===== src/rtl/bp_pkg.sv =====
// bp_pkg: shared defaults and saturating counter step for the branch predictor
package bp_pkg;
  localparam int IDX_W_DEF = 6;
  localparam int CTR_W_DEF = 2;
  localparam int HIST_W_DEF = 6;
  localparam bit GSHARE_DEF = 1'b1;
  function automatic logic [3:0] sat_step(input logic [3:0] value, input logic inc, input logic dec, input int w);
    logic [3:0] top;
    top = 4'((5'd1 << w) - 5'd1);
    return inc && value != top ? value + 4'd1 : dec && value != 4'd0 ? value - 4'd1 : value;
  endfunction
endpackage


===== src/rtl/sat_counter.sv =====
// sat_counter: next value of a saturating up/down counter
module sat_counter import bp_pkg::*; #(
  parameter int W = CTR_W_DEF
) (
  input  logic [W-1:0] value,
  input  logic         inc,
  input  logic         dec,
  output logic [W-1:0] next
);
  assign next = W'(sat_step(4'(value), inc, dec, W));
endmodule


===== src/rtl/gshare_predictor.sv =====
// gshare_predictor: PC-xor-global-history indexed table of saturating counters
module gshare_predictor import bp_pkg::*; #(
  parameter int IDX_W = IDX_W_DEF,
  parameter int CTR_W = CTR_W_DEF,
  parameter int HIST_W = HIST_W_DEF,
  parameter logic [CTR_W-1:0] CTR_INIT = '1,
  parameter bit GSHARE = GSHARE_DEF
) (
  input  logic             clk,
  input  logic             rst_n,
  input  logic             req_valid,
  input  logic [31:0]      req_pc,
  output logic             pred_valid,
  output logic             pred_taken,
  output logic [IDX_W-1:0] pred_idx,
  input  logic             upd_valid,
  input  logic [IDX_W-1:0] upd_idx,
  input  logic             upd_taken,
  input  logic             upd_mispred,
  output logic [15:0]      mispred_cnt
);
  localparam int GH_W = HIST_W > 0 ? HIST_W : 1;
  logic [CTR_W-1:0] ctr [2**IDX_W];
  logic [GH_W-1:0] ghist;
  logic [IDX_W-1:0] hist_idx;
  logic [IDX_W-1:0] req_idx;
  logic [CTR_W-1:0] upd_next;
  logic [CTR_W-1:0] rd;
  logic unused_pc;
  assign unused_pc = ^{req_pc[31:IDX_W+2], req_pc[1:0]};
  assign hist_idx = GSHARE && HIST_W > 0 ? IDX_W'(ghist) : '0;
  assign req_idx = req_pc[IDX_W+1:2] ^ hist_idx;
  // same-index update is forwarded so the prediction sees the trained value
  assign rd = upd_valid && upd_idx == req_idx ? upd_next : ctr[req_idx];
  sat_counter #(.W(CTR_W)) u_sat (
    .value(ctr[upd_idx]),
    .inc(upd_taken),
    .dec(!upd_taken),
    .next(upd_next)
  );
  always_ff @(posedge clk)
    if (!rst_n) begin
      for (int i = 0; i < 2**IDX_W; i++) ctr[i] <= CTR_INIT;
      ghist <= '0;
      mispred_cnt <= '0;
      pred_valid <= 1'b0;
      pred_taken <= 1'b0;
      pred_idx <= '0;
    end else begin
      pred_valid <= req_valid;
      if (req_valid) begin
        pred_taken <= rd[CTR_W-1];
        pred_idx <= req_idx;
      end
      if (upd_valid) begin
        ctr[upd_idx] <= upd_next;
        ghist <= GH_W'({ghist, upd_taken});
      end
      if (upd_valid && upd_mispred && mispred_cnt != 16'hFFFF) mispred_cnt <= mispred_cnt + 16'd1;
    end
endmodule


===== config.mk =====
export PLATFORM = asap7
export DESIGN_NAME = gshare_predictor
export DESIGN_NICKNAME = d
export VERILOG_FILES = /design/src/rtl/bp_pkg.sv /design/src/rtl/sat_counter.sv /design/src/rtl/gshare_predictor.sv
export SDC_FILE = /design/constraint.sdc
export NUM_CORES = 1
export LEC_CHECK = 0
export BUFFER_PORTS_ARGS = -buffer_cell BUFx2_ASAP7_75t_R
export CAP_MARGIN = 25
export CORE_ASPECT_RATIO = 1.2
export CORE_MARGIN = 1.2
export CORE_UTILIZATION = 40
export CORNER = BC
export DETAILED_ROUTE_END_ITERATION = 8
export PLACE_DENSITY = 0.7
export SLEW_MARGIN = 20
export SYNTH_ARGS = -nofsm -noshare
export SYNTH_HDL_FRONTEND = slang
export SYNTH_SLANG_ARGS = --single-unit

===== constraint.sdc =====
# times in ps, capacitances in fF
create_clock -name clk -period 430 [get_ports clk]
set_clock_uncertainty 20 [all_clocks]
set_input_delay 21.5 -clock clk [delete_from_list [all_inputs] [get_ports clk]]
set_output_delay 21.5 -clock clk [all_outputs]
set_load 2 [all_outputs]

===== asap7_excerpts/config.mk =====
# Excerpt of asap7/config.mk
# The design's config.mk overrides what is set with ?=.
export DONT_USE_CELLS          = *x1p*_ASAP7* *xp*_ASAP7*
export DONT_USE_CELLS          += SDF* ICG*
export IO_PLACER_H             ?= M4
export IO_PLACER_V             ?= M5
export PLACE_DENSITY ?= 0.60
export MIN_ROUTING_LAYER       ?= M2
export MIN_CLK_ROUTING_LAYER   ?= M4
export MAX_ROUTING_LAYER       ?= M7

===== asap7_excerpts/tech.lef =====
# Excerpt of asap7/lef/asap7_tech_1x_201209.lef
LAYER M2
  TYPE ROUTING ;
  DIRECTION HORIZONTAL ;
  WIDTH 0.018 ;
  PITCH 0.045 0.036 ;
END M2
LAYER M3
  TYPE ROUTING ;
  DIRECTION VERTICAL ;
  PITCH 0.036 ;
  WIDTH 0.018 ;
END M3
LAYER M4
  TYPE ROUTING ;
  DIRECTION HORIZONTAL ;
  PITCH 0.048 ;
  WIDTH 0.024 ;
END M4
LAYER M5
  TYPE ROUTING ;
  DIRECTION VERTICAL ;
  PITCH 0.048 ;
  WIDTH 0.024 ;
END M5
LAYER M6
  TYPE ROUTING ;
  DIRECTION HORIZONTAL ;
  PITCH 0.064 ;
  WIDTH 0.032 ;
END M6
LAYER M7
  TYPE ROUTING ;
  DIRECTION VERTICAL ;
  PITCH 0.064 ;
  WIDTH 0.032 ;
  TYPE ROUTING ;
  DIRECTION VERTICAL ;
END M7
# Excerpt of asap7/lef/asap7sc7p5t_28_R_1x_220121a.lef
SITE asap7sc7p5t
  CLASS CORE ;
  SIZE 0.054 BY 0.270 ;
END asap7sc7p5t

===== asap7_excerpts/setRC.tcl =====
# Excerpt of asap7/setRC.tcl
# Resistance in kohm and capacitance in fF, per um of wire. Final timing uses extracted values instead.
set_layer_rc -layer M2 -resistance 4.62311E-02 -capacitance 1.84542E-01
set_layer_rc -layer M3 -resistance 3.63251E-02 -capacitance 1.53955E-01
set_layer_rc -layer M4 -resistance 2.03083E-02 -capacitance 1.89434E-01
set_layer_rc -layer M5 -resistance 1.93005E-02 -capacitance 1.71593E-01
set_layer_rc -layer M6 -resistance 1.18619E-02 -capacitance 1.76146E-01
set_layer_rc -layer M7 -resistance 1.25311E-02 -capacitance 1.47030E-01
set_wire_rc -signal -resistance 3.23151E-02 -capacitance 1.73323E-01
set_wire_rc -clock -resistance 5.13971E-02 -capacitance 1.44549E-01

===== asap7_excerpts/cells.lib =====
/* Parts of the Liberty data used for synthesis and timing (excerpt, values as in the source).
   Cells: for some kinds of gate, the type with the most total area after synthesis of the first
   run. Some cells of the worst setup path after layout of the first run are included. Delay tables
   are given for some arcs of that path, cut to the rows and columns near its slews and loads. Of an
   arc's conditions, only those that set its delay on the path are kept. Units and nominal
   conditions, the same in each file, are given once. Everything else is left out. */
/* asap7/lib/NLDM/asap7sc7p5t_AO_RVT_FF_nldm_211120.lib.gz */
library (asap7sc7p5t_AO_RVT_FF_nldm_211120) {
  delay_model : table_lookup;
  capacitive_load_unit (1,ff);
  leakage_power_unit : "1pW";
  time_unit : "1ps";
  voltage_unit : "1V";
  nom_temperature : 0;
  nom_voltage : 0.77;
  operating_conditions (PVT_0P77V_0C) {
    process : 1;
    temperature : 0;
    voltage : 0.77;
  }
  lu_table_template (delay_template_7x7_x1) {
    variable_1 : input_net_transition;
    variable_2 : total_output_net_capacitance;
  }
  cell (AO21x1_ASAP7_75t_R) {
    area : 0.08748;
    pin (Y) {
      direction : output;
      function : "(A1 * A2) + (B)";
      timing () {
        related_pin : "A2";
        timing_sense : positive_unate;
        timing_type : combinational;
        cell_fall (delay_template_7x7_x1) {
          index_1 ("5, 10, 20, 40");
          index_2 ("0.72, 1.44, 2.88");
          values ( \
            "13.5205, 15.6911, 19.4653", \
            "14.8948, 17.0571, 20.8193", \
            "17.4909, 19.6835, 23.4778", \
            "21.1703, 23.4258, 27.2584" \
          );
        }
      }
    }
    pin (A1) {
      direction : input;
      capacitance : 0.620008;
    }
    pin (A2) {
      direction : input;
      capacitance : 0.634173;
    }
    pin (B) {
      direction : input;
      capacitance : 0.634463;
    }
  }
}
/* asap7/lib/NLDM/asap7sc7p5t_INVBUF_RVT_FF_nldm_220122.lib.gz */
library (asap7sc7p5t_INVBUF_RVT_FF_nldm_211120) {
  lu_table_template (delay_template_7x7_x1) {
    variable_1 : input_net_transition;
    variable_2 : total_output_net_capacitance;
  }
  cell (BUFx6f_ASAP7_75t_R) {
    area : 0.1458;
    pin (Y) {
      direction : output;
      function : "A";
      timing () {
        related_pin : "A";
        timing_sense : positive_unate;
        timing_type : combinational;
        cell_rise (delay_template_7x7_x1) {
          index_1 ("20, 40, 80");
          index_2 ("46.08, 92.16");
          values ( \
            "35.7968, 56.5456", \
            "39.4394, 60.216", \
            "44.03, 64.9119" \
          );
        }
      }
    }
    pin (A) {
      direction : input;
      capacitance : 1.33316;
    }
  }
}
/* asap7/lib/NLDM/asap7sc7p5t_OA_RVT_FF_nldm_211120.lib.gz */
library (asap7sc7p5t_OA_RVT_FF_nldm_211120) {
  lu_table_template (delay_template_7x7_x1) {
    variable_1 : input_net_transition;
    variable_2 : total_output_net_capacitance;
  }
  cell (OA21x2_ASAP7_75t_R) {
    area : 0.10206;
    leakage_power () {
      value : 118.393;
    }
    pin (Y) {
      direction : output;
      function : "(A1 * B) + (A2 * B)";
    }
    pin (A1) {
      direction : input;
      capacitance : 0.618357;
    }
    pin (A2) {
      direction : input;
      capacitance : 0.64849;
    }
    pin (B) {
      direction : input;
      capacitance : 0.636321;
    }
  }
  cell (OA33x2_ASAP7_75t_R) {
    area : 0.1458;
    pin (Y) {
      direction : output;
      function : "(A1 * B1) + (A1 * B2) + (A1 * B3) + (A2 * B1) + (A2 * B2) + (A2 * B3) + (A3 * B1) + (A3 * B2) + (A3 * B3)";
      timing () {
        related_pin : "A3";
        timing_sense : positive_unate;
        timing_type : combinational;
        when : "(!A1 * !A2 * B1 * B2 * B3)";
        cell_fall (delay_template_7x7_x1) {
          index_1 ("5, 10, 20, 40");
          index_2 ("1.44, 2.88, 5.76");
          values ( \
            "28.3322, 31.3823, 36.2283", \
            "29.5233, 32.5743, 37.414", \
            "32.1521, 35.2002, 40.0482", \
            "38.1755, 41.2352, 46.0857" \
          );
        }
      }
    }
    pin (A1) {
      direction : input;
      capacitance : 0.578531;
    }
    pin (A2) {
      direction : input;
      capacitance : 0.549407;
    }
    pin (A3) {
      direction : input;
      capacitance : 0.613542;
    }
    pin (B1) {
      direction : input;
      capacitance : 0.612837;
    }
    pin (B2) {
      direction : input;
      capacitance : 0.593412;
    }
    pin (B3) {
      direction : input;
      capacitance : 0.648884;
    }
  }
}
/* asap7/lib/NLDM/asap7sc7p5t_SIMPLE_RVT_FF_nldm_211120.lib.gz */
library (asap7sc7p5t_SIMPLE_RVT_FF_nldm_250407) {
  lu_table_template (delay_template_7x7) {
    variable_1 : input_net_transition;
    variable_2 : total_output_net_capacitance;
  }
  cell (AND3x1_ASAP7_75t_R) {
    area : 0.08748;
    cell_leakage_power : 64.4823;
    leakage_power () {
      value : 64.4823;
    }
    pin (Y) {
      direction : output;
      function : "(A * B * C)";
    }
    pin (A) {
      direction : input;
      capacitance : 0.653322;
    }
    pin (B) {
      direction : input;
      capacitance : 0.612447;
    }
    pin (C) {
      direction : input;
      capacitance : 0.645417;
    }
  }
  cell (NAND2x1_ASAP7_75t_R) {
    area : 0.08748;
    pin (Y) {
      direction : output;
      function : "(!A) + (!B)";
      timing () {
        related_pin : "B";
        timing_sense : negative_unate;
        timing_type : combinational;
        cell_fall (delay_template_7x7) {
          index_1 ("40, 80");
          index_2 ("0.72, 1.44");
          values ( \
            "9.01385, 12.2779", \
            "10.4924, 14.7092" \
          );
        }
      }
    }
    pin (A) {
      direction : input;
      capacitance : 1.07898;
    }
    pin (B) {
      direction : input;
      capacitance : 1.08055;
    }
  }
}
/* asap7/lib/NLDM/asap7sc7p5t_SEQ_RVT_FF_nldm_220123.lib */
library (asap7sc7p5t_SEQ_RVT_FF_nldm_220123) {
  cell (DFFHQNx1_ASAP7_75t_R) {
    area : 0.2916;
    leakage_power () {
      value : 150.698;
    }
    pin (QN) {
      direction : output;
      function : "IQN";
    }
    pin (CLK) {
      direction : input;
      capacitance : 0.52201;
    }
    pin (D) {
      direction : input;
      capacitance : 0.62135;
    }
    ff (IQN,IQNN) {
      clocked_on : "CLK";
      next_state : "!D";
    }
  }
}

# Word level (Yosys, flattened, before mapping)
# Memory sizes are Yosys's and may differ from the RTL's. A register that Yosys moved wholly into a read port is not among the register bits.
# Cells that the tools add are included.
# classes
addsub,3
n_eq_ne,2
muxes,9
bitwise_logic,1
n_reduce_logical,8
# op_table
operator,count
$add A16 B1 Y16 const B,1
$ne A16 B16 Y1 const B,1
$mux W2,3
$mux W6,1
$xor A6 B6 Y6,1
$mux W1,5
$logic_and A1 B1 Y1,4
$add A2 B1 Y2 const B,1
$logic_not A1 Y1,2
$ne A2 B2 Y1 const B,1
$reduce_bool A2 Y1,1
$reduce_or A2 Y1,1
$sub A2 B1 Y2 const B,1
# totals
ff_bits,29
mem_bits_rw,128
in_bits,44
out_inout_bits,24
elab_cells,28
memories,1
# memory_table
name,depth,word_bits,read_ports,rd_clocked_by_memory_dff,wr,line_no,rtl
ctr,64,2,2,1,64,gshare_predictor.sv:23,logic [CTR_W-1:0] ctr [2**IDX_W];

# Logic depth before layout (Yosys ltp)
# Gate-level depths: netlist of the first run.
# An unclocked memory read counts as a cell.
# depth
word_depth,6
mapped_depth,13
mapped_depth_nobuf,8

# Modules after synthesis
# From an unflattened synthesis of the first run, not the netlist that was laid out.
# hier_totals
cells_unflattened,1070
area_unflattened_um2,128.012
# modules_own_cells
module,n_inst,cells_per_inst,area_each_um2,seq_area_each_um2
gshare_predictor,1,1063,127.283,46.073
sat_counter,1,7,0.729,0.000

# Worst setup path before layout of the first run
# Ideal clock, no wire load.
# synth_path
kind,flip-flop to flip-flop
start,register ghist[0]
end,register pred_taken (read register of ctr)
setup_ps,10.1
arrival_time_ps,263.9
required_ps,399.9
setup_slack_ps,136.0
stages_incl_launch_ff,11
path_buffers,2
period_less_slack_ps,294.0
cell_sequence,DFFHQNx1 > XOR2x2 > BUFx2 > BUFx2 > NAND2x1 > OA211x2 > OA33x2 > AO21x1 > AND3x1 > OR4x1 > OA211x2
# synth_via
elab_chain_len,1
# synth_rtl
element,line_no,rtl
"start, declared",gshare_predictor.sv:24,logic [GH_W-1:0] ghist;
"start signal, assigned",gshare_predictor.sv:57,"ghist <= GH_W'({ghist, upd_taken});"
$xor A6 B6 Y6,gshare_predictor.sv:32,assign req_idx = req_pc[IDX_W+1:2] ^ hist_idx;
"end, declared",gshare_predictor.sv:14,"output logic pred_taken,"
# Every way passes these cells.
# A chain may end at the register's enable or synchronous reset.

# Worst setup path after layout of the first run
# Ends and elaborated chain as after synthesis.

# Cells and area after synthesis of the first run, for the excerpt's cell types
# synth_cells_by_type
cell_type,count,area_um2
DFFHQNx1,158,46.073
OA21x2,142,14.493
AND3x1,160,13.997
NAND2x1,160,13.997
AO21x1,21,1.837
OA33x2,8,1.166
BUFx6f,4,0.583
other types (28),508,41.086
total,1161,133.232

# Slew, load and delay along the final worst setup path of the first run
# Loads are pin plus wire capacitance. Wire resistance can move a delay away from a plain table lookup.
# layout_path_start
kind,flip-flop to flip-flop
launch_clk_at_ps,64.3
# layout_arcs
cell_type,pins,edge_in_out,input_wire_delay_ps,input_slew_ps,output_load_fF,cell_delay_ps
DFFHQNx1,CLK -> QN,rise -> rise,0.0,13.0,3.47,46.6
XOR2x2,A -> Y,rise -> rise,0.2,29.8,21.44,53.7
BUFx6f,A -> Y,rise -> rise,4.1,74.9,47.71,39.6
NAND2x1,B -> Y,rise -> fall,10.4,65.4,0.58,9.2
OA211x2,B -> Y,fall -> fall,0.0,14.3,1.09,27.8
OA33x2,A3 -> Y,fall -> fall,0.1,10.6,1.30,29.3
AO21x1,A2 -> Y,fall -> fall,0.2,11.7,0.89,15.8
AND3x1,B -> Y,fall -> fall,0.1,8.0,0.72,11.8
OR4x1,D -> Y,fall -> fall,0.1,6.2,0.71,25.6
OA211x2,C -> Y,fall -> fall,0.1,9.7,0.65,27.0
# layout_capture
arrival_time_ps,366.1
required_ps,474.0
setup_slack_ps,107.9

==> results of run 1 <==
[metal layers]
metal | GRT usage (%) | wire, um | share of wire, % | vias up
M1 | - | - | - | 3852
M2 | 19.70 | 1148 | 38 | 5365
M3 | 17.53 | 1504 | 50 | 555
M4 | 1.963 | 276 | 9.3 | 46
M5 | 1.765 | 51 | 1.7 | 0
M6 | 0 | 0 | 0 | 0
M7 | 0 | 0 | 0 | -
[worst max path at each step]
stage / start / to / slack [ps] / cells past startpoint
4_1_cts: ghist[0]$_SDFFE_PN0P_ / pred_taken$_SDFFE_PN0P_ / 112 / 9
5_1_grt: ghist[0]$_SDFFE_PN0P_ / pred_taken$_SDFFE_PN0P_ / 103 / 9
6_report: ghist[0]$_SDFFE_PN0P_ / pred_taken$_SDFFE_PN0P_ / 108 / 9
2_1_floorplan: ghist[0]$_SDFFE_PN0P_ / pred_taken$_SDFFE_PN0P_ / 136 / 10
3_5_place_dp: upd_idx[0] / pred_taken$_SDFFE_PN0P_ / 67 / 11
3_3_place_gp: upd_idx[2] / pred_taken$_SDFFE_PN0P_ / 69 / 10
[power by group through the flow]
stage               clock [mW]  sequential, mW  combinational, mW
floorplan                    0           0.584              0.196
global placement             0           0.585              0.197
CTS                      0.519           0.566              0.202
global route             0.536           0.565              0.211
finish                   0.518           0.566              0.204
detailed placement           0           0.585              0.197
[cell type report]
cell class                      count  area [um^2]  share of cell area (%)
Clock buffer                       21        4.068                   2.897
Inverter                          224        9.856                   7.019
Tap cell                          146        4.257                   3.032
Sequential cell                   158        46.07                   32.81
Timing Repair Buffer               75        6.022                   4.288
Clock inverter                     11       0.9914                  0.7061
Multi-Input combinational cell    699        69.15                   49.25
[flip-flops by register name, summed over array words and instances (netlist names)]
signal	count
ctr	128
mispred_cnt	16
ghist	6
pred_idx	6
pred_taken	1
pred_valid	1
[cell usage after synthesis]
library cell and instances:
BUFx6f 4, AND4x1 6, NAND2x1 160, XNOR2x2 14, INVx1 222, BUFx2 51, AO222x2 3, OR4x1 15
OR3x1 14, OAI22x1 4, AND2x2 13, AO221x1 4, OA211x2 69, DFFHQNx1 158, AOI22x1 1, BUFx3 13
XOR2x2 6, AND3x1 160, AO22x1 2, AO21x1 21, OA21x2 142, AND5x1 1, INVx2 1, MAJx2 2
AOI21x1 3, BUFx12f 9, NOR2x1 21, OR5x1 1, BUFx4f 3, OAI21x1 9, AO33x2 3, OA33x2 8
INVx4 1, OR2x2 12, AO32x1 5
[worst max-delay path, cell delays in order (launching register included)]
cell and delay, ps:
DFFHQNx1 47, XOR2x2 54, BUFx6f 40, NAND2x1 9, OA211x2 28, OA33x2 29
AO21x1 16, AND3x1 12, OR4x1 26, OA211x2 27
[timing repair]
action | 4_1_cts | 5_1_grt
hold buffers | 25 | 0
endpoints found under the setup margin | 0 | 0
hold endpoints to repair | 46 | 0
[through the flow]
| stage | setup slack, ps | instance area [um^2] | hold WS (ps) | util (%) |
|---|---|---|---|---|
| 6_report | 107.9 | 140.4 | 3.449 | 42.97 |
| 5_1_grt | 102.8 | 140.4 | 2.102 | 42.97 |
| 4_1_cts | 112.1 | 140.4 | 0.2747 | 42.97 |
| 3_5_place_dp | 67.47 | 133.5 | 28.34 | 40.87 |
| 3_3_place_gp | 68.78 | 133.5 | 28.21 | 40.87 |
| 2_1_floorplan | 136.0 | 133.2 | 12.58 | - |
[logic make-up (layout without fill, tap and decap cells)]
| logic type | Yosys count | count (layout) | synth area share (%) |
|---|---|---|---|
| and+or+nand+nor | 403 | 403 | 26.73 |
| buffers and inverters | 304 | 331 | 13.51 |
| AOI/OAI and AO/OA | 274 | 274 | 22.57 |
| DFF | 158 | 158 | 34.58 |
| xor gates and xnor gates | 20 | 20 | 2.408 |
| adders and majority gates | 2 | 2 | 0.1970 |
==> results.yml, run 1 <==
run_status:
  outcome: "finished, final reports clean"
power_and_ir_drop:
  p_clk_share_pct: 40.2
  pwr-share-seq_pct: 43.9
  power_switching_mw: 0.3648
  ir_drop_uv: 5210
  intPower_mw: 0.9227
  combPwrFrac_pct: 15.9
  p_leak_nw: 95.40
  powerDensity_nw_per_um2: 9170
  p_total_mw: 1.288
  switching_share_pct: 28.33
clocking:
  cts_setup_buffers: 0
  cts_buffers: 17
  h-tree-depth: 4
  clock_path_buffers: 2
  clock_latency_ps: 68
  clock-sinks: 158
  clkSlewWorstSetupHoldPaths_ps: 13
  post_cts_resized: 0
  root_buffer: "BUFx4"
  cts_tree: "built"
place:
  post-dp-hpwl_um: 1884
  placedCellCount: 1277
  place.gp.congestion: 0.5637
  port_buffers: 41
layout:
  fillers: 1613
  final_cell_mix: "INVx1, AND3x1, NAND2x1"
  layout.cells.non_filler: 1334
  layout-drive-gt1-share_pct: 32.07
  layout_commonest_cell: "INVx1"
  synthToLayoutAreaGrowth_pct: 5.395
  n_antenna_cell: 0
  layout.nets: 1219
drt:
  drc_errors: 0
  wl_per_cell_um: 2.235
  ant_nets: 0
  wl_um: 2982
  via_count: 9818
  first_iter_violations: 293
  routed_via_density: 7.360
  first_pass_iters: 4
die:
  ios: 68
  die_h_um: 22.39
  die_x_um: 19.06
  start_util_pct: 40.77
  coreArea_um2: 326.8
  die_area_um2: 426.8
  row_count: 73
critical_path:
  critical_path_class: "flop to flop"
  arrival_ps: 366
  r2r_slack_ps: 108
  rr_startpoint: "ghist[0]$_SDFFE_PN0P_"
  r2r_cells: 9
  rr_endpoint: "pred_taken$_SDFFE_PN0P_"
  endpoint_kind: "flop"
  cp-start-kind: "flop"
  worstPathRequired_ps: 474
  worst-path-max-fanout: 48
synthesis:
  syn_avg_cell_area_um2: 0.1148
  synth-seq-cells: 158
  netlist_area_um2: 133.2
  synth_fp_nets: 1205
  synth_top_area_share_pct: 34.58
  synth_top_area_cell: "DFFHQNx1"
  synth-seq-area-share_pct: 34.58
  netlist_top_cells_area: "DFFHQNx1, OA21x2, AND3x1"
  synth.distinct_cells: 35
  ys.warnings.count: 1
  synth_cells: 1161
sta:
  finalSetupViolCount: 0
  period_minus_slack_ps: 322.1
  slew_headroom_pct: 11.48
  final_max_slew_viol_count: 0
  hold_violations: 0
  rsz0062_at_grt: "no"
  tightest_slew_ps: 283.3
  fmax_ghz: 3.105
  finalSetupTns_ps: 0
  finalCritPeriodShare_pct: 74.90
flow_run:
  maxCapViolations: 0
worst_hold_path:
  worstHoldStart: "upd_valid"
  hold_depth: 4
  hold_path_class: "input port to flop"
  holdPathEnd: "ghist[5]$_SDFFE_PN0P_"
grt:
  grt.total_usage_pct: 8.457
  grt_pass1_vias: 8806
  grt_max_degree: 148
  overflow: 0
  grt_pass1_wl_um: 4626
Note: power is estimated with default switching activity, not from simulation.
==> inputs of run 2 (changes only) <==
ABC_AREA = 1   (was unset)
PLACE_DENSITY = 0.71   (was 0.7)
clock period = 290 ps   (was 430 ps; I/O delays follow)
==> run 2 against run 1 <==
  * Synthesized cell count rose by 2.4%
  * Utilization rose by 0.87 points
  * Sequential power rose by 48%
  * Design area rose by 17%
  * Largest cell class unchanged
  * Clock power rose by 76%
  * Die area rose by 13%
  * Combinational power rose by 140%
==> results.yml, run 2 <==
synthesis:
  ys_top_cells_by_count: "AOI21x1, DFFHQNx1, NOR2x1"
  syn_avg_cell_area_um2: 0.1282
  synth_xor_area_share_pct: 2.000
  synth_compound_area_share_pct: 36.09
  yosys.area_share.simple_pct: 21.13
  synth-seq-cells: 158
  netlist_top_cells_area: "DFFHQNx1, AOI21x1, OA211x2"
  synth_top_area_share_pct: 30.23
  yosys_most_used_dff: "DFFHQNx1"
  netlist_area_um2: 152.4
  synth_comb_area_leader: "compound AO/OA/AOI/OAI gates"
  async_flop_share_pct: 0
  synth_fa_ha_area_share_pct: 0.08611
  synth_top_area_cell: "DFFHQNx1"
  synth_cells: 1189
  synth_fp_nets: 1233
  synth-seq-area-share_pct: 30.23
  ys.warnings.count: 1
  synth_most_common_cell: "AOI21x1"
  synth.distinct_cells: 33
die:
  coreArea_um2: 374.2
  die_area_um2: 480.8
  ios: 68
  row_count: 78
  die_h_um: 23.78
  start_util_pct: 40.73
  die_x_um: 20.22
place:
  post-dp-hpwl_um: 2463
  port_buffers: 41
  place.gp.congestion: 0.5819
  place_ws_ps: 12.55
sta:
  fmax_ghz: 3.639
  finalCritPeriodShare_pct: 94.77
  tightest_slew_ps: 243.5
  rsz0062_at_grt: "no"
  finalSetupViolCount: 0
  hold_violations: 0
  slew_headroom_pct: 23.90
  finalSetupTns_ps: 0
  fin_ws_ps: 15.17
  final_max_slew_viol_count: 0
  period_minus_slack_ps: 274.8
critical_path:
  arrival_ps: 309
  crit_path_cell_trace: "NOR2x2 > NAND2x2 > NOR2x2 > AND3x2 > NAND2x2 > NOR2x2 > NAND2x2 > NOR2x2 > NAND2x2 > INVx1 > AOI21x1 > BUFx6f > NAND2x1 > AOI21x1"
  critPathBufInv: 2
  rr_startpoint: "mispred_cnt[1]$_SDFFE_PN0P_"
  worstPathRequired_ps: 324
  rr_endpoint: "mispred_cnt[4]$_SDFFE_PN0P_"
  r2r_slack_ps: 15
  max_stage_delay_ps: 49
  cp_top_family: "simple AND/OR/NAND/NOR gates"
  cp-start-kind: "flop"
  endpoint_kind: "flop"
  r2r_cells: 14
  critical_path_class: "flop to flop"
  worst-path-max-fanout: 12
  slowest_stage: "DFFHQNx1"
run_status:
  outcome: "finished, final reports clean"
clocking:
  clock_path_buffers: 2
  clock_latency_ps: 66
  root_buffer: "BUFx4"
  clock-sinks: 158
  cts_tree: "built"
  cts_setup_buffers: 0
  h-tree-depth: 4
  cts_buffers: 17
  clkSlewWorstSetupHoldPaths_ps: 16
power_and_ir_drop:
  p_leak_nw: 106.0
  powerDensity_nw_per_um2: 13610
  ir_drop_uv: 4571
layout:
  top_register: "ctr"
  top_regs: "ctr (128), mispred_cnt (16)"
  layout.nets: 1293
  synthToLayoutAreaGrowth_pct: 7.654
  layout_commonest_cell: "AOI21x1"
  final_cell_mix: "AOI21x1, DFFHQNx1, NOR2x1"
  layout-drive-gt1-share_pct: 29.64
  n_antenna_cell: 0
  largest_reg_flops: 128
drt:
  via_count: 11407
  drc_errors: 0
  wl_per_cell_um: 2.594
  first_pass_iters: 4
  ant_nets: 0
  routed_via_density: 8.044
  wl_um: 3679
  first_iter_violations: 209
flow_run:
  maxCapViolations: 0
grt:
  overflow: 0
  grt_pass1_wl_um: 5683
  grt_pass1_vias: 10160
  grt_max_degree: 90
  grt.total_usage_pct: 9.387
worst_hold_path:
  worstHoldStart: "upd_idx[1]"
  hold_path_class: "input port to flop"
  holdPathEnd: "ctr[28][1]$_SDFFCE_PN1P_"
  hold_depth: 5
[run 2: area by class of cell]
class,instances,area [um^2]
Fill cell,1795,210.1
Tap cell,156,4.549
Clock inverter,7,0.6853
Sequential cell,158,46.07
Clock buffer,25,5.453
Timing Repair Buffer,146,12.90
Inverter,87,4.010
Multi-Input combinational cell,839,90.38
[run 2: how the worst max path moves through the flow]
stage,start,to,slack (ps),depth (start not counted)
floorplan,mispred_cnt[0]$_SDFFE_PN0P_,mispred_cnt[8]$_SDFFE_PN0P_,18,14
global placement,upd_idx[0],ctr[12][0]$_SDFFCE_PN1P_,13,14
detailed placement,upd_idx[0],ctr[13][0]$_SDFFCE_PN1P_,13,14
CTS,mispred_cnt[1]$_SDFFE_PN0P_,mispred_cnt[4]$_SDFFE_PN0P_,16,14
global route,mispred_cnt[1]$_SDFFE_PN0P_,mispred_cnt[4]$_SDFFE_PN0P_,6,14
finish,mispred_cnt[1]$_SDFFE_PN0P_,mispred_cnt[4]$_SDFFE_PN0P_,15,14
[run 2: timing repair]
item / 4_1_cts / 5_1_grt
hold buffers: 34 / 0
resized for setup: 0 / 0
hold endpoints to repair: 131 / 0
[run 2: kinds of logic after synthesis]
kind of cell	after synthesis
fa+ha+maj	1
simple gates	344
buf+inv	192
compound gates	475
xor+xnor	19
flops	158
[run 2: layer usage]
| metal | global-route usage, % | share of wire, % | wire length (um) |
|---|---|---|---|
| M4 | 1.686 | 9.1 | 336 |
| M2 | 20.78 | 35 | 1298 |
| M7 | 0 | 0 | 0 |
| M6 | 0 | 0 | 0 |
| M5 | 1.717 | 1.6 | 60 |
| M3 | 20.93 | 54 | 1982 |
[run 2: stage by stage]
step / cells / hold WS [ps] / power, mW / utilization [%] / cell area [um^2]
global placement: 1352 / 13.51 / 1.332 / 41.54 / 155.4
floorplan: 1189 / 10.41 / 1.315 / - / 152.4
finish: 1418 / 3.369 / 2.232 / 43.85 / 164.1
global route: 1418 / 1.587 / 2.271 / 43.85 / 164.1
CTS: 1418 / 0.02315 / 2.229 / 43.85 / 164.1
detailed placement: 1352 / 13.90 / 1.334 / 41.54 / 155.4
[run 2: tightest hold or removal path: cells and delay by family]
family | cells | cell delay, ps
buffers and inverters | 2 | 35
and+or+nand+nor | 2 | 35
AOI/OAI and AO/OA | 1 | 9
[run 2: power by group]
group | switching, mW | leakage (nW) | internal [mW]
clock network | 0.363 | 5.79 | 0.548
logic | 0.321 | 79.5 | 0.162
registers | 0.00738 | 20.7 | 0.831
total | 0.691 | 106 | 1.54
==> inputs of run 3 (changes only) <==
PLACE_DENSITY = 0.69   (was 0.71)
SLEW_MARGIN = 25   (was 20)
clock period = 280 ps   (was 290 ps; I/O delays follow)
==> run 3 against run 2 <==
  * Total power rose by 2.8%
  * Die area stayed put
  * Routed wire length shrank 0.84%
  * Critical path depth unchanged
  * Non-clock buffer count rose by 21
  * Register-to-register slack lost 7 ps
  * Global-route usage shrank 0.13 points
  * Critical endpoint is now mispred_cnt[9]$_SDFFE_PN0P_
  * Largest power group unchanged
  * Sequential share of layout area decreased by 0.36 points
  * Combinational power up 5.8%
==> results.yml, run 3 (synthesis gave the netlist of run 2 again) <==
clocking:
  clkSlewWorstSetupHoldPaths_ps: 14
  clock_latency_ps: 65
  cts_buffers: 17
  cts_tree: "built"
  root_buffer: "BUFx4"
  clock-sinks: 158
  clock_path_buffers: 2
  h-tree-depth: 4
critical_path:
  cp-start-kind: "flop"
  worstPathRequired_ps: 310
  arrival_ps: 302
  crit_path_start: "mispred_cnt[1]$_SDFFE_PN0P_"
  rr_startpoint: "mispred_cnt[1]$_SDFFE_PN0P_"
  critical_path_class: "flop to flop"
  worst-path-max-fanout: 6
  endpoint_kind: "flop"
drt:
  first_iter_violations: 150
  wl_m2_um: 1351
  wl_per_cell_um: 2.535
  ant_nets: 0
  dr_wl_m4_um: 337
  first_pass_iters: 4
  drc_errors: 0
  via_count: 11384
  routed_via_density: 7.911
  wl_um: 3648
  wl_m3_um: 1910
run_status:
  outcome: "finished, final reports clean"
sta:
  hold_violations: 0
  slew_headroom_pct: 47.62
  period_minus_slack_ps: 271.6
  finalSetupTns_ps: 0
  final_max_slew_viol_count: 0
  finalSetupViolCount: 0
  fmax_ghz: 3.682
  finalCritPeriodShare_pct: 97.00
  tightest_slew_ps: 167.6
grt:
  overflow: 0
  grt_pass1_wl_um: 5633
  grt.total_usage_pct: 9.255
  grt_max_degree: 118
  grt_pass1_vias: 10185
flow_run:
  maxCapViolations: 0
layout:
  layout.nets: 1314
  top_regs: "ctr (128), mispred_cnt (16)"
  regArea_um2: 46.07
  multi_input_area_um2: 90.38
  final_cell_mix: "AOI21x1, DFFHQNx1, NOR2x1"
  n_antenna_cell: 0
  fin_util_pct: 44.41
  layout_commonest_cell: "AOI21x1"
  largest_reg_flops: 128
  synthToLayoutAreaGrowth_pct: 9.041
  top_register: "ctr"
  fillers: 1811
  layout-drive-gt1-share_pct: 30.79
power_and_ir_drop:
  ir_drop_uv: 4787
  powerDensity_nw_per_um2: 13810
  p_leak_nw: 108.2
place:
  port_buffers: 41
  post-dp-hpwl_um: 2477
  place.gp.congestion: 0.5788
die:
  start_util_pct: 40.73
  row_count: 78
  ios: 68
  coreArea_um2: 374.2
  die_area_um2: 480.8
  die_h_um: 23.78
  die_x_um: 20.22
worst_hold_path:
  hold_path_class: "input port to flop"
  worstHoldStart: "upd_idx[1]"
-- run 3: final cells by class --
class,instances,share of cell area [%]
Clock buffer,24,3.141
Clock inverter,8,0.4475
Inverter,87,2.413
Multi-Input combinational cell,839,54.39
Sequential cell,158,27.73
Tap cell,156,2.738
Timing Repair Buffer,167,9.143
-- run 3: where the power goes --
group	total (mW)	internal, mW	switching, mW
clock network	0.915	0.545	0.371
registers	0.869	0.861	0.00771
logic	0.511	0.178	0.333
total	2.29	1.58	0.712
-- run 3: final timing paths --
| kind | endpoint | slack [ps] | cells past startpoint |
|---|---|---|---|
| worst min-delay path | ctr[63][1]$_SDFFCE_PN1P_ | 3 | 5 |
| worst max register to register | mispred_cnt[9]$_SDFFE_PN0P_ | 8 | 14 |
| worst min register to register | ctr[14][0]$_SDFFCE_PN1P_ | 27 | 3 |
| worst max-delay path | mispred_cnt[9]$_SDFFE_PN0P_ | 8 | 14 |
-- run 3: critical path: stages, from the launching register on --
cell and delay, ps:
DFFHQNx1 48, NOR2x2 13, NAND2x2 15, NOR2x2 11
AND3x2 19, NAND2x2 14, NOR2x2 14, NAND2x2 16
NOR2x2 14, NAND2x2 12, INVx1 8, AOI21x1 13
BUFx6f 19, NAND2x1 8, AOI21x1 9
-- run 3: per-layer routing --
layer / vias to the layer above / global-route usage (%) / part of all wire [%]
M7: - / 0 / 0
M5: 0 / 1.548 / 1.3
M2: 6395 / 21.47 / 37
M3: 691 / 19.72 / 52
M1: 4262 / - / -
M6: 0 / 0 / 0
M4: 36 / 1.928 / 9.2
-- run 3: per-stage QoR --
stage	instance area [um^2]	total power, mW	cells	hold slack (ps)	setup slack (ps)
6_report	166.2	2.295	1439	2.512	8.409
5_1_grt	166.2	2.339	1439	2.848	-0.01768
4_1_cts	165.6	2.297	1432	0.01371	4.443
3_5_place_dp	156.5	1.390	1357	12.83	6.575
3_3_place_gp	156.5	1.388	1357	12.73	6.154
2_1_floorplan	152.4	1.362	1189	9.909	7.958
-- run 3: timing repair --
action	CTS	global route
setup buffers	0	6
hold buffers	43	0
setup endpoints to repair	0	6
hold endpoints to repair	124	0
resized for setup	0	1
